Note: the PDK is modified. The flow below ran on IHP SG13G2 with a modified .lib file, in which the cells' delays, pin capacitances and power were randomly rescaled. The results are therefore not those of the original IHP SG13G2. The other PDK files (.lef, .gds, wire RC) are unchanged.

File: src/rtl/fpga_feature_engine.sv
// Feature producer for the inference path: book imbalance via an 11-step restoring
// divider and a sliding-window trade count, published together on a feat_valid strobe.
module fpga_feature_engine #(
  parameter int SLOT_CYCLES = 250000,
  parameter int NUM_SLOTS   = 100
) (
  input  logic        clk,
  input  logic        rst,
  input  logic        bk_valid,
  output logic        bk_ready,
  input  logic [31:0] bid_vol,
  input  logic [31:0] ask_vol,
  input  logic        trade_pulse,
  output logic        feat_valid,
  output logic [15:0] book_imbalance_fixed,
  output logic [7:0]  trade_intensity
);

  localparam int SW = (SLOT_CYCLES > 1) ? $clog2(SLOT_CYCLES) : 1;
  localparam int PW = (NUM_SLOTS > 1) ? $clog2(NUM_SLOTS) : 1;
  localparam logic [SW-1:0] SLOT_LAST = SW'(SLOT_CYCLES - 1);
  localparam logic [PW-1:0] PTR_LAST  = PW'(NUM_SLOTS - 1);
  localparam logic [3:0]    ITER_LAST = 4'd10;

  typedef enum logic [1:0] {
    IDLE = 2'd0,
    DIV  = 2'd1,
    OUT  = 2'd2
  } state_t;

  // sliding window
  logic [SW-1:0]                slot_cnt;
  logic [PW-1:0]                ptr;
  logic [7:0]                   cur_cnt;
  logic [15:0]                  sum;
  logic [NUM_SLOTS-1:0][7:0]    ring;
  logic                         slot_end;

  // divider / publication
  state_t        state, nxt;
  logic [32:0]   den;
  logic [33:0]   rem, trial, rem_nxt;
  logic [10:0]   quo;
  logic          q_bit;
  logic [3:0]    iter;
  logic [7:0]    snap;

  assign slot_end = (slot_cnt == SLOT_LAST);

  // A pulse on the closing cycle seeds the new slot rather than the closing one.
  always_ff @(posedge clk or posedge rst) begin
    if (rst) begin
      slot_cnt <= '0;
      ptr      <= '0;
      cur_cnt  <= '0;
      sum      <= '0;
      ring     <= '0;
    end else if (slot_end) begin
      slot_cnt  <= '0;
      sum       <= sum - 16'(ring[ptr]) + 16'(cur_cnt);
      ring[ptr] <= cur_cnt;
      ptr       <= (ptr == PTR_LAST) ? '0 : ptr + PW'(1);
      cur_cnt   <= {7'd0, trade_pulse};
    end else begin
      slot_cnt <= slot_cnt + SW'(1);
      if (trade_pulse && cur_cnt != 8'hFF)
        cur_cnt <= cur_cnt + 8'd1;
    end
  end

  always_ff @(posedge clk or posedge rst) begin
    if (rst) state <= IDLE;
    else     state <= nxt;
  end

  always_comb begin
    nxt = state;
    case (state)
      IDLE:    if (bk_valid) nxt = DIV;
      DIV:     if (iter == ITER_LAST) nxt = OUT;
      OUT:     nxt = IDLE;
      default: nxt = IDLE;
    endcase
  end

  always_comb begin
    bk_ready = (state == IDLE);
  end

  // First step compares bid directly against D; later steps shift the remainder first.
  always_comb begin
    trial   = (iter == 4'd0) ? rem : {rem[32:0], 1'b0};
    q_bit   = (trial >= {1'b0, den});
    rem_nxt = q_bit ? (trial - {1'b0, den}) : trial;
  end

  always_ff @(posedge clk or posedge rst) begin
    if (rst) begin
      den                  <= '0;
      rem                  <= '0;
      quo                  <= '0;
      iter                 <= '0;
      snap                 <= '0;
      feat_valid           <= 1'b0;
      book_imbalance_fixed <= '0;
      trade_intensity      <= '0;
    end else begin
      feat_valid <= 1'b0;
      case (state)
        IDLE: if (bk_valid) begin
          den  <= {1'b0, bid_vol} + {1'b0, ask_vol};
          rem  <= {2'b00, bid_vol};
          quo  <= '0;
          iter <= '0;
          snap <= (sum > 16'd255) ? 8'hFF : sum[7:0];
        end
        DIV: begin
          rem  <= rem_nxt;
          quo  <= {quo[9:0], q_bit};
          iter <= iter + 4'd1;
        end
        OUT: begin
          // empty book reads as balanced
          book_imbalance_fixed <= (den == 33'd0) ? 16'd512 : {5'b00000, quo};
          trade_intensity      <= snap;
          feat_valid           <= 1'b1;
        end
        default: ;
      endcase
    end
  end

endmodule

File: config.mk
export PLATFORM = ihp-sg13g2
export DESIGN_NAME = fpga_feature_engine
export DESIGN_NICKNAME = d
export VERILOG_FILES = /design/src/rtl/fpga_feature_engine.sv
export SDC_FILE = /design/constraint.sdc
export NUM_CORES = 2
export LEC_CHECK = 0
export BUFFER_PORTS_ARGS = -buffer_cell sg13g2_buf_2
export CAP_MARGIN = 10
export CORE_ASPECT_RATIO = 0.5
export CORE_UTILIZATION = 60
export CTS_CLUSTER_DIAMETER = 80
export DETAILED_ROUTE_END_ITERATION = 6
export LIB_FILES = /design/modified/sg13g2_stdcell_typ_1p20V_25C.lib
export MAX_ROUTING_LAYER = Metal4
export PLACE_DENSITY = 0.91
export SLEW_MARGIN = 15
export SYNTH_ARGS = -nofsm -noshare
export SYNTH_HDL_FRONTEND = slang
export SYNTH_SLANG_ARGS = --single-unit
File: constraint.sdc
create_clock -name clk -period 23.8 [get_ports clk]
set_clock_uncertainty 0.05 [all_clocks]
set_input_delay 1.19 -clock clk [delete_from_list [all_inputs] [get_ports clk]]
set_output_delay 1.19 -clock clk [all_outputs]
set_load 0.005 [all_outputs]
File: ihp-sg13g2_excerpts/config.mk
# Some lines of ihp-sg13g2/config.mk
# A value set with ?= is a default, which the design's own settings replace.
export DONT_USE_CELLS += \
sg13g2_lgcp_1 \
sg13g2_sighold \
sg13g2_slgcp_1 \
sg13g2_dfrbp_2
export IO_PLACER_V ?= Metal2
export IO_PLACER_H ?= Metal3
export MIN_ROUTING_LAYER    ?= Metal2
export MAX_ROUTING_LAYER    ?= Metal5
File: ihp-sg13g2_excerpts/tech.lef
# Some lines of ihp-sg13g2/lef/sg13g2_tech.lef
LAYER Metal2
  TYPE ROUTING ;
  DIRECTION VERTICAL ;
  PITCH 0.48 ;
  WIDTH 0.20 ;
END Metal2
LAYER Metal3
  TYPE ROUTING ;
  DIRECTION HORIZONTAL ;
  PITCH 0.42 ;
  WIDTH 0.20 ;
END Metal3
LAYER Metal4
  TYPE ROUTING ;
  DIRECTION VERTICAL ;
  PITCH 0.48 ;
  WIDTH 0.20 ;
END Metal4
LAYER Metal5
  TYPE ROUTING ;
  DIRECTION HORIZONTAL ;
  PITCH 0.42 ;
  WIDTH 0.20 ;
END Metal5
# Some lines of ihp-sg13g2/lef/sg13g2_stdcell.lef
SITE CoreSite
  CLASS CORE ;
  SIZE 0.48 BY 3.78 ;
END CoreSite
File: ihp-sg13g2_excerpts/setRC.tcl
# Some lines of ihp-sg13g2/setRC.tcl
# kohm/um and pF/um, for estimates until the routed wires are extracted.
set_layer_rc -layer Metal2 -resistance 2.53519E-03 -capacitance 1.69121E-04
set_layer_rc -layer Metal3 -resistance 1.54329E-03 -capacitance 1.82832E-04
set_layer_rc -layer Metal4 -resistance 6.31424E-04 -capacitance 1.66454E-04
set_layer_rc -layer Metal5 -resistance 6.84051E-04 -capacitance 8.57431E-05
set_wire_rc -signal -resistance 2.07259E-03 -capacitance 1.73072E-04
set_wire_rc -clock -resistance 2.48603E-03 -capacitance 1.44812E-04
File: ihp-sg13g2_excerpts/modified/cells.lib
/* modified .lib: these are not the original PDK's values */
/* An excerpt, not the whole library; the values are the modified ones that the flow read. Cells:
   for some kinds of gate, the type with the most total area after synthesis. It also covers part of
   the worst setup path after layout. Delay tables are given for some arcs of that path, cut to the
   rows and columns near its slews and loads. Of an arc's conditions, only those that set its delay
   on the path are kept. Further tables are examples, with their first few index points only. Other
   cells, attributes and tables are omitted. */
/* /design/modified/sg13g2_stdcell_typ_1p20V_25C.lib (modified) */
library (sg13g2_stdcell_typ_1p20V_25C) {
  delay_model : table_lookup;
  capacitive_load_unit (1,pf);
  leakage_power_unit : "1pW";
  time_unit : "1ns";
  voltage_unit : "1V";
  input_threshold_pct_fall : 50;
  input_threshold_pct_rise : 50;
  nom_voltage : 1.2;
  output_threshold_pct_fall : 50;
  output_threshold_pct_rise : 50;
  slew_lower_threshold_pct_fall : 20;
  slew_lower_threshold_pct_rise : 20;
  slew_upper_threshold_pct_fall : 80;
  slew_upper_threshold_pct_rise : 80;
  power_lut_template (POWER_7x7ds1) {
    variable_1 : input_transition_time;
    variable_2 : total_output_net_capacitance;
  }
  lu_table_template (TIMING_DELAY_7x7ds1) {
    variable_1 : input_net_transition;
    variable_2 : total_output_net_capacitance;
  }
  power_lut_template (passive_POWER_7x1ds1) {
    variable_1 : input_transition_time;
  }
  cell (sg13g2_a21o_1) {
    area : 12.7008;
    pin (X) {
      direction : "output";
      function : "((A1*A2)+B1)";
      timing () {
        related_pin : "A2";
        timing_sense : positive_unate;
        timing_type : combinational;
        when : "!B1";
        cell_rise (TIMING_DELAY_7x7ds1) {
          index_1 ("0.0186, 0.0966, 0.174");
          index_2 ("0.001, 0.0234, 0.039");
          values ( \
            "0.065212, 0.119564, 0.153371", \
            "0.0907915, 0.14547, 0.179274", \
            "0.109472, 0.164993, 0.198854" \
          );
        }
      }
    }
    pin (A1) {
      direction : "input";
      capacitance : 0.00282628;
      rise_capacitance : 0.00281838;
      fall_capacitance : 0.0028342;
    }
    pin (A2) {
      direction : "input";
      capacitance : 0.00291963;
      rise_capacitance : 0.00296545;
      fall_capacitance : 0.00287381;
    }
    pin (B1) {
      direction : "input";
      capacitance : 0.0027369;
      rise_capacitance : 0.0028038;
      fall_capacitance : 0.00267;
    }
  }
  cell (sg13g2_a22oi_1) {
    area : 10.8486;
    cell_leakage_power : 80.5417;
    pin (Y) {
      direction : "output";
      function : "!((A1*A2)+(B1*B2))";
    }
    pin (A1) {
      direction : "input";
      capacitance : 0.00322775;
      rise_capacitance : 0.00320379;
      fall_capacitance : 0.00325172;
    }
    pin (A2) {
      direction : "input";
      capacitance : 0.00321952;
      rise_capacitance : 0.00327294;
      fall_capacitance : 0.0031661;
    }
    pin (B1) {
      direction : "input";
      capacitance : 0.00315938;
      rise_capacitance : 0.00330205;
      fall_capacitance : 0.00301673;
    }
    pin (B2) {
      direction : "input";
      capacitance : 0.00313601;
      rise_capacitance : 0.00320194;
      fall_capacitance : 0.00307008;
    }
  }
  cell (sg13g2_and2_1) {
    area : 9.072;
    cell_leakage_power : 93.5748;
    pin (X) {
      direction : "output";
      function : "(A*B)";
      timing () {
        related_pin : "B";
        timing_sense : positive_unate;
        timing_type : combinational;
        cell_fall (TIMING_DELAY_7x7ds1) {
          index_1 ("0.0186, 0.0966");
          index_2 ("0.001, 0.0234");
          values ( \
            "0.0737338, 0.141558", \
            "0.116839, 0.18602" \
          );
        }
      }
    }
    pin (A) {
      direction : "input";
      capacitance : 0.00279682;
      rise_capacitance : 0.00279881;
      fall_capacitance : 0.00279481;
    }
    pin (B) {
      direction : "input";
      capacitance : 0.00278973;
      rise_capacitance : 0.00284845;
      fall_capacitance : 0.00273101;
    }
  }
  cell (sg13g2_buf_1) {
    area : 7.2576;
    cell_leakage_power : 112.523;
    pin (X) {
      direction : "output";
      function : "A";
      timing () {
        related_pin : "A";
        timing_sense : positive_unate;
        timing_type : combinational;
        cell_fall (TIMING_DELAY_7x7ds1) {
          index_1 ("0.0186, 0.0966, 0.174");
          index_2 ("0.039, 0.0648");
          values ( \
            "0.147057, 0.206173", \
            "0.182398, 0.241561", \
            "0.204478, 0.263798" \
          );
        }
      }
      internal_power () {
        related_pin : "A";
        rise_power (POWER_7x7ds1) {
          index_1 ("0.0186, 0.0966, 0.174");
          index_2 ("0.001, 0.0234");
          values ( \
            "0.0068573, 0.0073493", \
            "0.00653166, 0.00693493", \
            "0.00657725, 0.00687308" \
          );
        }
      }
    }
    pin (A) {
      direction : "input";
      capacitance : 0.00233129;
      rise_capacitance : 0.00236151;
      fall_capacitance : 0.00230107;
    }
  }
  cell (sg13g2_dfrbpq_1) {
    area : 48.9888;
    cell_leakage_power : 336.941;
    pin (Q) {
      direction : "output";
      function : "IQ";
      timing () {
        related_pin : "CLK";
        timing_sense : non_unate;
        timing_type : rising_edge;
        cell_rise (TIMING_DELAY_7x7ds1) {
          index_1 ("0.0186, 0.0966, 0.174");
          index_2 ("0.001, 0.0234");
          values ( \
            "0.151623, 0.214909", \
            "0.188067, 0.251911", \
            "0.212965, 0.276693" \
          );
        }
      }
    }
    pin (CLK) {
      direction : "input";
      capacitance : 0.00254811;
      rise_capacitance : 0.0027318;
      fall_capacitance : 0.00233379;
      internal_power () {
        rise_power (passive_POWER_7x1ds1) {
          index_1 ("0.0186, 0.0966, 0.174");
          values ( \
            "0.0225355, 0.0217474, 0.0218013" \
          );
        }
      }
    }
    pin (D) {
      direction : "input";
      capacitance : 0.00130605;
      rise_capacitance : 0.00129677;
      fall_capacitance : 0.00131534;
    }
    pin (RESET_B) {
      direction : "input";
      capacitance : 0.00467973;
      rise_capacitance : 0.00468886;
      fall_capacitance : 0.00467211;
    }
    ff (IQ,IQN) {
      clear : "RESET_B'";
      clocked_on : "CLK";
      next_state : "D";
    }
  }
  cell (sg13g2_inv_1) {
    area : 5.4432;
    cell_leakage_power : 30.2415;
    pin (Y) {
      direction : "output";
      function : "!(A)";
      timing () {
        related_pin : "A";
        timing_sense : negative_unate;
        timing_type : combinational;
        cell_rise (TIMING_DELAY_7x7ds1) {
          index_1 ("0.0186, 0.0966");
          index_2 ("0.001, 0.0234, 0.039");
          values ( \
            "0.0234438, 0.0967825, 0.146076", \
            "0.0454101, 0.145212, 0.19647" \
          );
        }
      }
    }
    pin (A) {
      direction : "input";
      capacitance : 0.0025807;
      rise_capacitance : 0.00262728;
      fall_capacitance : 0.00253414;
    }
  }
  cell (sg13g2_mux2_1) {
    area : 18.144;
    cell_leakage_power : 140.413;
    pin (X) {
      direction : "output";
      function : "(!S*A0)+(S*A1)";
      internal_power () {
        related_pin : "S";
        rise_power (POWER_7x7ds1) {
          index_1 ("0.0186, 0.0966, 0.174");
          index_2 ("0.001, 0.0234, 0.039");
          values ( \
            "0.0103475, 0.0107814, 0.0108128", \
            "0.0102434, 0.0106553, 0.0107218", \
            "0.0102078, 0.010539, 0.0106092" \
          );
        }
      }
    }
    pin (A0) {
      direction : "input";
      capacitance : 0.0030308;
      rise_capacitance : 0.00307708;
      fall_capacitance : 0.00298451;
    }
    pin (A1) {
      direction : "input";
      capacitance : 0.00314422;
      rise_capacitance : 0.00319032;
      fall_capacitance : 0.00309813;
    }
    pin (S) {
      direction : "input";
      capacitance : 0.00550484;
      rise_capacitance : 0.00555528;
      fall_capacitance : 0.00545439;
    }
  }
  cell (sg13g2_mux4_1) {
    area : 38.1024;
    pin (X) {
      direction : "output";
      function : "(A0*(!S0*!S1))+(A1*(S0*!S1))+(A2*(!S0*S1))+(A3*(S0*S1))";
      timing () {
        related_pin : "A0";
        timing_sense : positive_unate;
        timing_type : combinational;
        cell_rise (TIMING_DELAY_7x7ds1) {
          index_1 ("0.3294, 0.6408");
          index_2 ("0.001, 0.0234, 0.039");
          values ( \
            "0.287737, 0.386855, 0.44057", \
            "0.367731, 0.472807, 0.527427" \
          );
        }
      }
    }
    pin (A0) {
      direction : "input";
      capacitance : 0.00303282;
      rise_capacitance : 0.00308021;
      fall_capacitance : 0.00298542;
    }
    pin (A1) {
      direction : "input";
      capacitance : 0.00300812;
      rise_capacitance : 0.0030526;
      fall_capacitance : 0.00296364;
    }
    pin (A2) {
      direction : "input";
      capacitance : 0.00303134;
      rise_capacitance : 0.00307685;
      fall_capacitance : 0.00298584;
    }
    pin (A3) {
      direction : "input";
      capacitance : 0.00309866;
      rise_capacitance : 0.0031429;
      fall_capacitance : 0.00305442;
    }
    pin (S0) {
      direction : "input";
      capacitance : 0.00899117;
      rise_capacitance : 0.0107154;
      fall_capacitance : 0.00726692;
    }
    pin (S1) {
      direction : "input";
      capacitance : 0.00546967;
      rise_capacitance : 0.0055299;
      fall_capacitance : 0.00540945;
    }
  }
  cell (sg13g2_nand2_1) {
    area : 7.2576;
    cell_leakage_power : 62.5591;
    pin (Y) {
      direction : "output";
      function : "!(A*B)";
    }
    pin (A) {
      direction : "input";
      capacitance : 0.00282821;
      rise_capacitance : 0.00286909;
      fall_capacitance : 0.00278734;
    }
    pin (B) {
      direction : "input";
      capacitance : 0.00291856;
      rise_capacitance : 0.00303411;
      fall_capacitance : 0.002803;
    }
  }
  cell (sg13g2_nand4_1) {
    area : 10.8864;
    pin (Y) {
      direction : "output";
      function : "!(A*B*C*D)";
      timing () {
        related_pin : "C";
        timing_sense : negative_unate;
        timing_type : combinational;
        cell_fall (TIMING_DELAY_7x7ds1) {
          index_1 ("0.0186, 0.0966, 0.174");
          index_2 ("0.039, 0.0648, 0.108");
          values ( \
            "0.334066, 0.51207, 0.809843", \
            "0.360823, 0.539335, 0.837559", \
            "0.384373, 0.56295, 0.861272" \
          );
        }
      }
    }
    pin (A) {
      direction : "input";
      capacitance : 0.00281361;
      rise_capacitance : 0.00284442;
      fall_capacitance : 0.00278279;
    }
    pin (B) {
      direction : "input";
      capacitance : 0.00295013;
      rise_capacitance : 0.00304484;
      fall_capacitance : 0.00285542;
    }
    pin (C) {
      direction : "input";
      capacitance : 0.00296849;
      rise_capacitance : 0.00307565;
      fall_capacitance : 0.00286133;
    }
    pin (D) {
      direction : "input";
      capacitance : 0.00293935;
      rise_capacitance : 0.00305884;
      fall_capacitance : 0.00281987;
    }
  }
  cell (sg13g2_nor2_1) {
    area : 7.2576;
    cell_leakage_power : 48.9249;
    pin (Y) {
      direction : "output";
      function : "!(A+B)";
      timing () {
        related_pin : "B";
        timing_sense : negative_unate;
        timing_type : combinational;
        cell_rise (TIMING_DELAY_7x7ds1) {
          index_1 ("0.0186, 0.0966, 0.174, 0.3294");
          index_2 ("0.001, 0.0234");
          values ( \
            "0.0318993, 0.151096", \
            "0.0524865, 0.182869", \
            "0.0636068, 0.212804", \
            "0.0787829, 0.265379" \
          );
        }
      }
    }
    pin (A) {
      direction : "input";
      capacitance : 0.00304068;
      rise_capacitance : 0.00301218;
      fall_capacitance : 0.00306918;
    }
    pin (B) {
      direction : "input";
      capacitance : 0.00291906;
      rise_capacitance : 0.00299277;
      fall_capacitance : 0.00284534;
    }
  }
  cell (sg13g2_o21ai_1) {
    area : 9.072;
    cell_leakage_power : 97.5128;
    pin (Y) {
      direction : "output";
      function : "!((A1+A2)*B1)";
      timing () {
        related_pin : "A1";
        timing_sense : negative_unate;
        timing_type : combinational;
        cell_rise (TIMING_DELAY_7x7ds1) {
          index_1 ("0.0186, 0.0966");
          index_2 ("0.001, 0.0234");
          values ( \
            "0.0721888, 0.241517", \
            "0.102976, 0.276515" \
          );
        }
      }
    }
    pin (A1) {
      direction : "input";
      capacitance : 0.00380985;
      rise_capacitance : 0.00391452;
      fall_capacitance : 0.00370518;
    }
    pin (A2) {
      direction : "input";
      capacitance : 0.00377488;
      rise_capacitance : 0.00398612;
      fall_capacitance : 0.00356364;
    }
    pin (B1) {
      direction : "input";
      capacitance : 0.00362688;
      rise_capacitance : 0.00372857;
      fall_capacitance : 0.00352519;
    }
  }
  cell (sg13g2_or2_1) {
    area : 9.072;
    cell_leakage_power : 86.1713;
    pin (X) {
      direction : "output";
      function : "(A+B)";
      timing () {
        related_pin : "A";
        timing_sense : positive_unate;
        timing_type : combinational;
        cell_rise (TIMING_DELAY_7x7ds1) {
          index_1 ("0.0186, 0.0966, 0.174");
          index_2 ("0.001, 0.0234");
          values ( \
            "0.0383294, 0.0831919", \
            "0.0636007, 0.108819", \
            "0.079898, 0.125708" \
          );
        }
      }
    }
    pin (A) {
      direction : "input";
      capacitance : 0.00281437;
      rise_capacitance : 0.0028036;
      fall_capacitance : 0.00282514;
    }
    pin (B) {
      direction : "input";
      capacitance : 0.00261872;
      rise_capacitance : 0.00267781;
      fall_capacitance : 0.00255961;
    }
  }
  cell (sg13g2_tielo) {
    area : 7.2576;
    cell_leakage_power : 46.2784;
    pin (L_LO) {
      direction : "output";
      function : "0";
    }
  }
  cell (sg13g2_xnor2_1) {
    area : 14.5152;
    cell_leakage_power : 163.604;
    pin (Y) {
      direction : "output";
      function : "!(A^B)";
      timing () {
        related_pin : "B";
        timing_sense : positive_unate;
        timing_type : combinational;
        when : "A";
        cell_rise (TIMING_DELAY_7x7ds1) {
          index_1 ("0.0186, 0.0966");
          index_2 ("0.001, 0.0234, 0.039");
          values ( \
            "0.0428853, 0.0849845, 0.111954", \
            "0.0632085, 0.106257, 0.133477" \
          );
        }
      }
    }
    pin (A) {
      direction : "input";
      capacitance : 0.00657749;
      rise_capacitance : 0.00661633;
      fall_capacitance : 0.00653866;
    }
    pin (B) {
      direction : "input";
      capacitance : 0.00595332;
      rise_capacitance : 0.00597824;
      fall_capacitance : 0.0059284;
    }
  }
}
# results with the modified .lib
[Use of the excerpt's cells after synthesis]
Instances and area
  dfrbpq_1: count 961, total area 47078.2 µm²
  mux2_1: count 824, total area 14950.7 µm²
  mux4_1: count 145, total area 5524.8 µm²
  buf_1: count 412, total area 2990.1 µm²
  o21ai_1: count 300, total area 2721.6 µm²
  nand2_1: count 367, total area 2663.5 µm²
  xnor2_1: count 153, total area 2220.8 µm²
  nor2_1: count 191, total area 1386.2 µm²
  a22oi_1: count 124, total area 1345.2 µm²
  and2_1: count 79, total area 716.7 µm²
  inv_1: count 105, total area 571.5 µm²
  a21o_1: count 29, total area 368.3 µm²
  or2_1: count 33, total area 299.4 µm²
  nand4_1: count 13, total area 141.5 µm²
  tielo: count 1, total area 7.3 µm²
  other types (25): count 628, total area 7526.1 µm²
  total: count 4365, total area 90512.1 µm²

[Worst setup path after layout, arc by arc]
Loads are pin plus wire capacitance. Wire resistance can move a delay away from a plain table lookup.
Start of the path
  kind: register -> register
  launch clock arrival: 0.4229 ns
Arcs
  dfrbpq_1: arc CLK to Q, edges rise to rise, input wire delay 0.0000 ns, input slew 0.0270 ns, output load 0.0182 pF, cell delay 0.2035 ns
  buf_1: arc A to X, edges rise to rise, input wire delay 0.0008 ns, input slew 0.0793 ns, output load 0.0510 pF, cell delay 0.2220 ns
  buf_1: arc A to X, edges rise to rise, input wire delay 0.0012 ns, input slew 0.2188 ns, output load 0.0443 pF, cell delay 0.2421 ns
  buf_1: arc A to X, edges rise to rise, input wire delay 0.0060 ns, input slew 0.1922 ns, output load 0.0675 pF, cell delay 0.3024 ns
  buf_1: arc A to X, edges rise to rise, input wire delay 0.0050 ns, input slew 0.2877 ns, output load 0.0671 pF, cell delay 0.3212 ns
  buf_1: arc A to X, edges rise to rise, input wire delay 0.0042 ns, input slew 0.2861 ns, output load 0.0532 pF, cell delay 0.2837 ns
  buf_1: arc A to X, edges rise to rise, input wire delay 0.0020 ns, input slew 0.2287 ns, output load 0.0809 pF, cell delay 0.3462 ns
  mux4_1: arc S1 to X, edges rise to fall, input wire delay 0.0062 ns, input slew 0.3433 ns, output load 0.0140 pF, cell delay 0.2858 ns
  and2_1: arc B to X, edges fall to fall, input wire delay 0.0014 ns, input slew 0.0957 ns, output load 0.0148 pF, cell delay 0.1583 ns
  a221oi_1: arc C1 to Y, edges fall to rise, input wire delay 0.0012 ns, input slew 0.0716 ns, output load 0.0384 pF, cell delay 0.2752 ns
  mux4_1: arc A0 to X, edges rise to rise, input wire delay 0.0035 ns, input slew 0.4069 ns, output load 0.0057 pF, cell delay 0.3287 ns
  a21o_1: arc A2 to X, edges rise to rise, input wire delay 0.0006 ns, input slew 0.0618 ns, output load 0.0069 pF, cell delay 0.0936 ns
  o21ai_1: arc A2 to Y, edges rise to fall, input wire delay 0.0004 ns, input slew 0.0354 ns, output load 0.0283 pF, cell delay 0.1722 ns
  nor2_1: arc B to Y, edges fall to rise, input wire delay 0.0025 ns, input slew 0.2176 ns, output load 0.0125 pF, cell delay 0.1490 ns
  a21oi_2: arc B1 to Y, edges rise to fall, input wire delay 0.0009 ns, input slew 0.1321 ns, output load 0.0357 pF, cell delay 0.0855 ns
  o21ai_1: arc B1 to Y, edges fall to rise, input wire delay 0.0017 ns, input slew 0.1326 ns, output load 0.0074 pF, cell delay 0.0934 ns
  nor2_1: arc B to Y, edges rise to fall, input wire delay 0.0002 ns, input slew 0.1306 ns, output load 0.0042 pF, cell delay 0.0544 ns
  o21ai_1: arc A1 to Y, edges fall to rise, input wire delay 0.0003 ns, input slew 0.0477 ns, output load 0.0035 pF, cell delay 0.1024 ns
  nand4_1: arc C to Y, edges rise to fall, input wire delay 0.0003 ns, input slew 0.0802 ns, output load 0.0457 pF, cell delay 0.3992 ns
  a21oi_1: arc B1 to Y, edges fall to rise, input wire delay 0.0032 ns, input slew 0.4527 ns, output load 0.0089 pF, cell delay 0.1536 ns
  nor3_1: arc A to Y, edges rise to fall, input wire delay 0.0006 ns, input slew 0.1234 ns, output load 0.0136 pF, cell delay 0.0953 ns
  buf_1: arc A to X, edges fall to fall, input wire delay 0.0003 ns, input slew 0.0655 ns, output load 0.0402 pF, cell delay 0.1692 ns
  mux2_1: arc S to X, edges fall to fall, input wire delay 0.0032 ns, input slew 0.1337 ns, output load 0.0100 pF, cell delay 0.2091 ns
  nor2_1: arc B to Y, edges fall to rise, input wire delay 0.0009 ns, input slew 0.0656 ns, output load 0.0090 pF, cell delay 0.0886 ns
  xnor2_1: arc B to Y, edges rise to rise, input wire delay 0.0009 ns, input slew 0.0953 ns, output load 0.0040 pF, cell delay 0.0687 ns
At the end point
  data arrival time: 5.3741 ns
  required time: 24.0676 ns
  path slack: 18.6934 ns

# results with the modified .lib
==> results_dict.tcl <==
set metrics [dict create \
    dieArea_um2 181000 \
    violations "design-rule violations, max-fanout violations" \
    maxSlewViolCount 0 \
    pwr-share-comb_pct 13.8 \
    p_leak_nw 3220 \
    clockRootBuffer "buf_16" \
    p_sw_mw 1.18 \
    slew_headroom_pct 64.0 \
    place_inst 4495 \
    antenna_found_initial 0 \
    p_int_mw 6.56 \
    tap_cells 0 \
    power_mw 7.74 \
    die_h_um 310 \
    worst-path-max-fanout 8 \
    ir_drop_v 0.000932 \
    min_path_type "flip-flop to flip-flop" \
    max-cap-violations 0 \
    routabilityCongestion 0.647 \
    cts_buffer_depth 4 \
    drv_fanout 1 \
    rsz0062_at_grt "no" \
    ctsHoldBuffers 0 \
    power_density_nw_per_um2 78.5 \
    initial_core_util_pct 60.6 \
    critPathRequiredTime_ns 24.07 \
    multi_input_area_um2 37800 \
    drc_errors 3 \
    numCtsBuffers 170 \
    drt-total-wl_um 219000 \
    tightest_slew_ns 0.903 \
    cp_slowest_cell "nand4_1" \
    ys_ff_latch 961 \
    num-fill-cells 5526 \
    hold_violations 0 \
    crit_path_cell_trace "buf_1 -> buf_1 -> buf_1 -> buf_1 -> buf_1 -> buf_1 -> mux4_1 -> and2_1 -> a221oi_1 -> mux4_1 -> a21o_1 -> o21ai_1 -> nor2_1 -> a21oi_2 -> o21ai_1 -> nor2_1 -> o21ai_1 -> nand4_1 -> a21oi_1 -> nor3_1 -> buf_1 -> mux2_1 -> nor2_1 -> xnor2_1" \
    core_area_um2 149000 \
    fin_ws_ns 18.69 \
    synth_area_um2 90500 \
    status "complete, but fails checks" \
    dp_hpwl_um 138000 \
    drt-initial-drc-count 4382 \
    p_sw_share_pct 15.2 \
    gr-total-overflow 0 \
    first_pass_iters 7 \
    port_buffers 88 \
    placed_area_um2 90500 \
    clkLatencyLatePin_ns 0.47 \
    row_count 72 \
    ys_types 40 \
    final_util_pct 66.0 \
    setup_tns_ns 0 \
    vias_per_cell 8.58 \
    start_kind "flip-flop" \
    ios 94 \
    pre_cts_slack_ns 19.12 \
    fin_cells 4674 \
    track_usage_pct 20.7 \
    wire_per_inst_um 46.8 \
    min_period_ns 5.11 \
    cp.arrival_ns 5.37 \
    pwr-share-clk_pct 23.8 \
    final_nets 4735 \
    synth_cells 4365 \
    critical_path_class "flip-flop to flip-flop" \
    drive_above_1_share_pct 6.27 \
    vias 40094 \
    seq_power_share_pct 62.4 \
    min_period_over_period_pct 21.5 \
    yosys_warnings 1 \
    crit_buf_inv 7 \
    cts_resized 0 \
    synth_top_area_cell "dfrbpq_1" \
    crit_path_end_kind "flip-flop" \
    grt_pass1_vias 38590 \
    cts.sinks 961 \
    max_freq_ghz 0.196 \
    diodes 0 \
    synth_seq_area_share_pct 52.0 \
    register_area_um2 47100 \
    syn_avg_cell_area_um2 20.7 \
    post-synth-top-area-fraction_pct 52.0 \
    ant_nets 0 \
    grt_max_degree 17 \
    holdWs_ns 0.208 \
    cts_tree "built" \
    h-tree-depth 5 \
    die_x_um 584 \
    critPathMaxStageDelay_ns 0.40 \
    grt_pass1_wl_um 323000 \
    finalSetupViolations 0 \
    fin_area_um2 98500 \
    crit_family "buffers and inverters" \
    clkTransAtPathRegs_ns 0.03 \
    syn2layout_area_growth_pct 8.86 \
    synthTopCellsByArea "dfrbpq_1 52%, mux2_1 17%, mux4_1 6.1%" \
    cpMostUsedCell "buf_1" \
    cts_setup_buffers 0 \
]
cell usage in the layout, fill, tap and decap left out, types with 8 or more instances in the layout:
| cell | synthesis | routed |
|---|---|---|
| dfrbpq_1 | 961 | 961 |
| mux2_1 | 824 | 824 |
| buf_1 | 412 | 580 |
| nand2_1 | 367 | 367 |
| o21ai_1 | 300 | 300 |
| nor2_1 | 191 | 191 |
| buf_16 | 4 | 177 |
| xnor2_1 | 153 | 153 |
| mux4_1 | 145 | 145 |
| a22oi_1 | 124 | 124 |
| a21oi_1 | 111 | 111 |
| inv_1 | 105 | 105 |
| buf_2 | 44 | 88 |
| and2_1 | 79 | 79 |
| a221oi_1 | 68 | 68 |
| nand3_1 | 63 | 63 |
| xor2_1 | 49 | 49 |
| nor3_1 | 44 | 44 |
| nand2b_1 | 42 | 42 |
| or2_1 | 33 | 33 |
| nor2b_1 | 31 | 31 |
| nor4_1 | 29 | 29 |
| a21o_1 | 29 | 29 |
| and3_1 | 16 | 16 |
| nor2_2 | 14 | 14 |
| nand4_1 | 13 | 13 |
| or3_1 | 8 | 8 |
power by group through the flow:
stage               Clock (mW)  Sequential [mW]  Combinational (mW)
floorplan                    0             5.06               0.914
CTS                       1.82             4.83                1.04
global route              1.88             4.84                1.14
finish                    1.84             4.83                1.06
global placement             0             4.86               0.965
detailed placement           0             4.86                1.01
per-layer routing:
metal,track usage (%),routed length [um]
Metal5,-,0
Metal4,2.16,27000
Metal3,21.4,88800
Metal2,38.2,103000
cells in the mapped netlist (all sizes together):
cell    instances
a221oi         68
or2            33
and4            3
and2           79
nand3          63
nand4          13
xor2           49
nand2         368
a21oi         112
or4             6
nor2b          31
nor3           45
buf           542
o21ai         300
dfrbpq        961
nand3b          3
and3           16
nor4           32
a21o           29
nor2          205
inv           109
mux2          825
nand2b         42
tielo           1
or3             8
a22oi         124
xnor2         153
mux4          145
cell type report:
cell class | instances | share of cell area (%)
Clock buffer | 178 | 8.17
Timing Repair Buffer | 668 | 5.08
Multi-Input combinational cell | 2752 | 38.3
Sequential cell | 961 | 47.8
Tie cell | 5 | 0.0368
Clock inverter | 1 | 0.0110
Inverter | 109 | 0.609
kinds of logic after synthesis:
kind of cell / Yosys count / synth area share (%)
flip-flops: 961 / 52.0
AND/OR/NAND/NOR: 947 / 8.70
multiplexers: 970 / 22.6
XOR/XNOR: 202 / 3.24
AO/OA/AOI/OAI: 633 / 7.12
other: 1 / 0.00802
buffers and inverters: 651 / 6.27
path summary, 6_finish.rpt:
path                                       start  cells after the start                                  end  slack, ns
max reg2reg                   ptr[1]$_DFFE_PP0P_                     24                  sum[10]$_DFFE_PP0P_      18.69
min in group asynchronous                    rst                      3                ring[767]$_DFFE_PP0P_       1.20
max in group asynchronous                    rst                     12  book_imbalance_fixed[8]$_DFFE_PP0P_      20.02
min reg2reg                slot_cnt[3]$_DFF_PP0_                      1                slot_cnt[3]$_DFF_PP0_       0.21
max                           ptr[1]$_DFFE_PP0P_                     24                  sum[10]$_DFFE_PP0P_      18.69
min                        slot_cnt[3]$_DFF_PP0_                      1                slot_cnt[3]$_DFF_PP0_       0.21
worst reg2reg max path, stage delays in order, from the launching register on:
cell and delay, ns:
dfrbpq_1 0.20, buf_1 0.22, buf_1 0.24, buf_1 0.31
buf_1 0.33, buf_1 0.29, buf_1 0.35, mux4_1 0.29
and2_1 0.16, a221oi_1 0.28, mux4_1 0.33, a21o_1 0.09
o21ai_1 0.17, nor2_1 0.15, a21oi_2 0.09, o21ai_1 0.10
nor2_1 0.05, o21ai_1 0.10, nand4_1 0.40, a21oi_1 0.16
nor3_1 0.10, buf_1 0.17, mux2_1 0.21, nor2_1 0.09
xnor2_1 0.07
sequential cells by signal (all words and copies together), names as in the netlist:
register              cells
book_imbalance_fixed     11
cur_cnt                   8
den                      33
feat_valid                1
iter                      4
ptr                       7
quo                      11
rem                      34
ring                    800
slot_cnt                 18
snap                      8
state                     2
sum                      16
trade_intensity           8
Note: power is estimated with default switching activity, not from simulation.
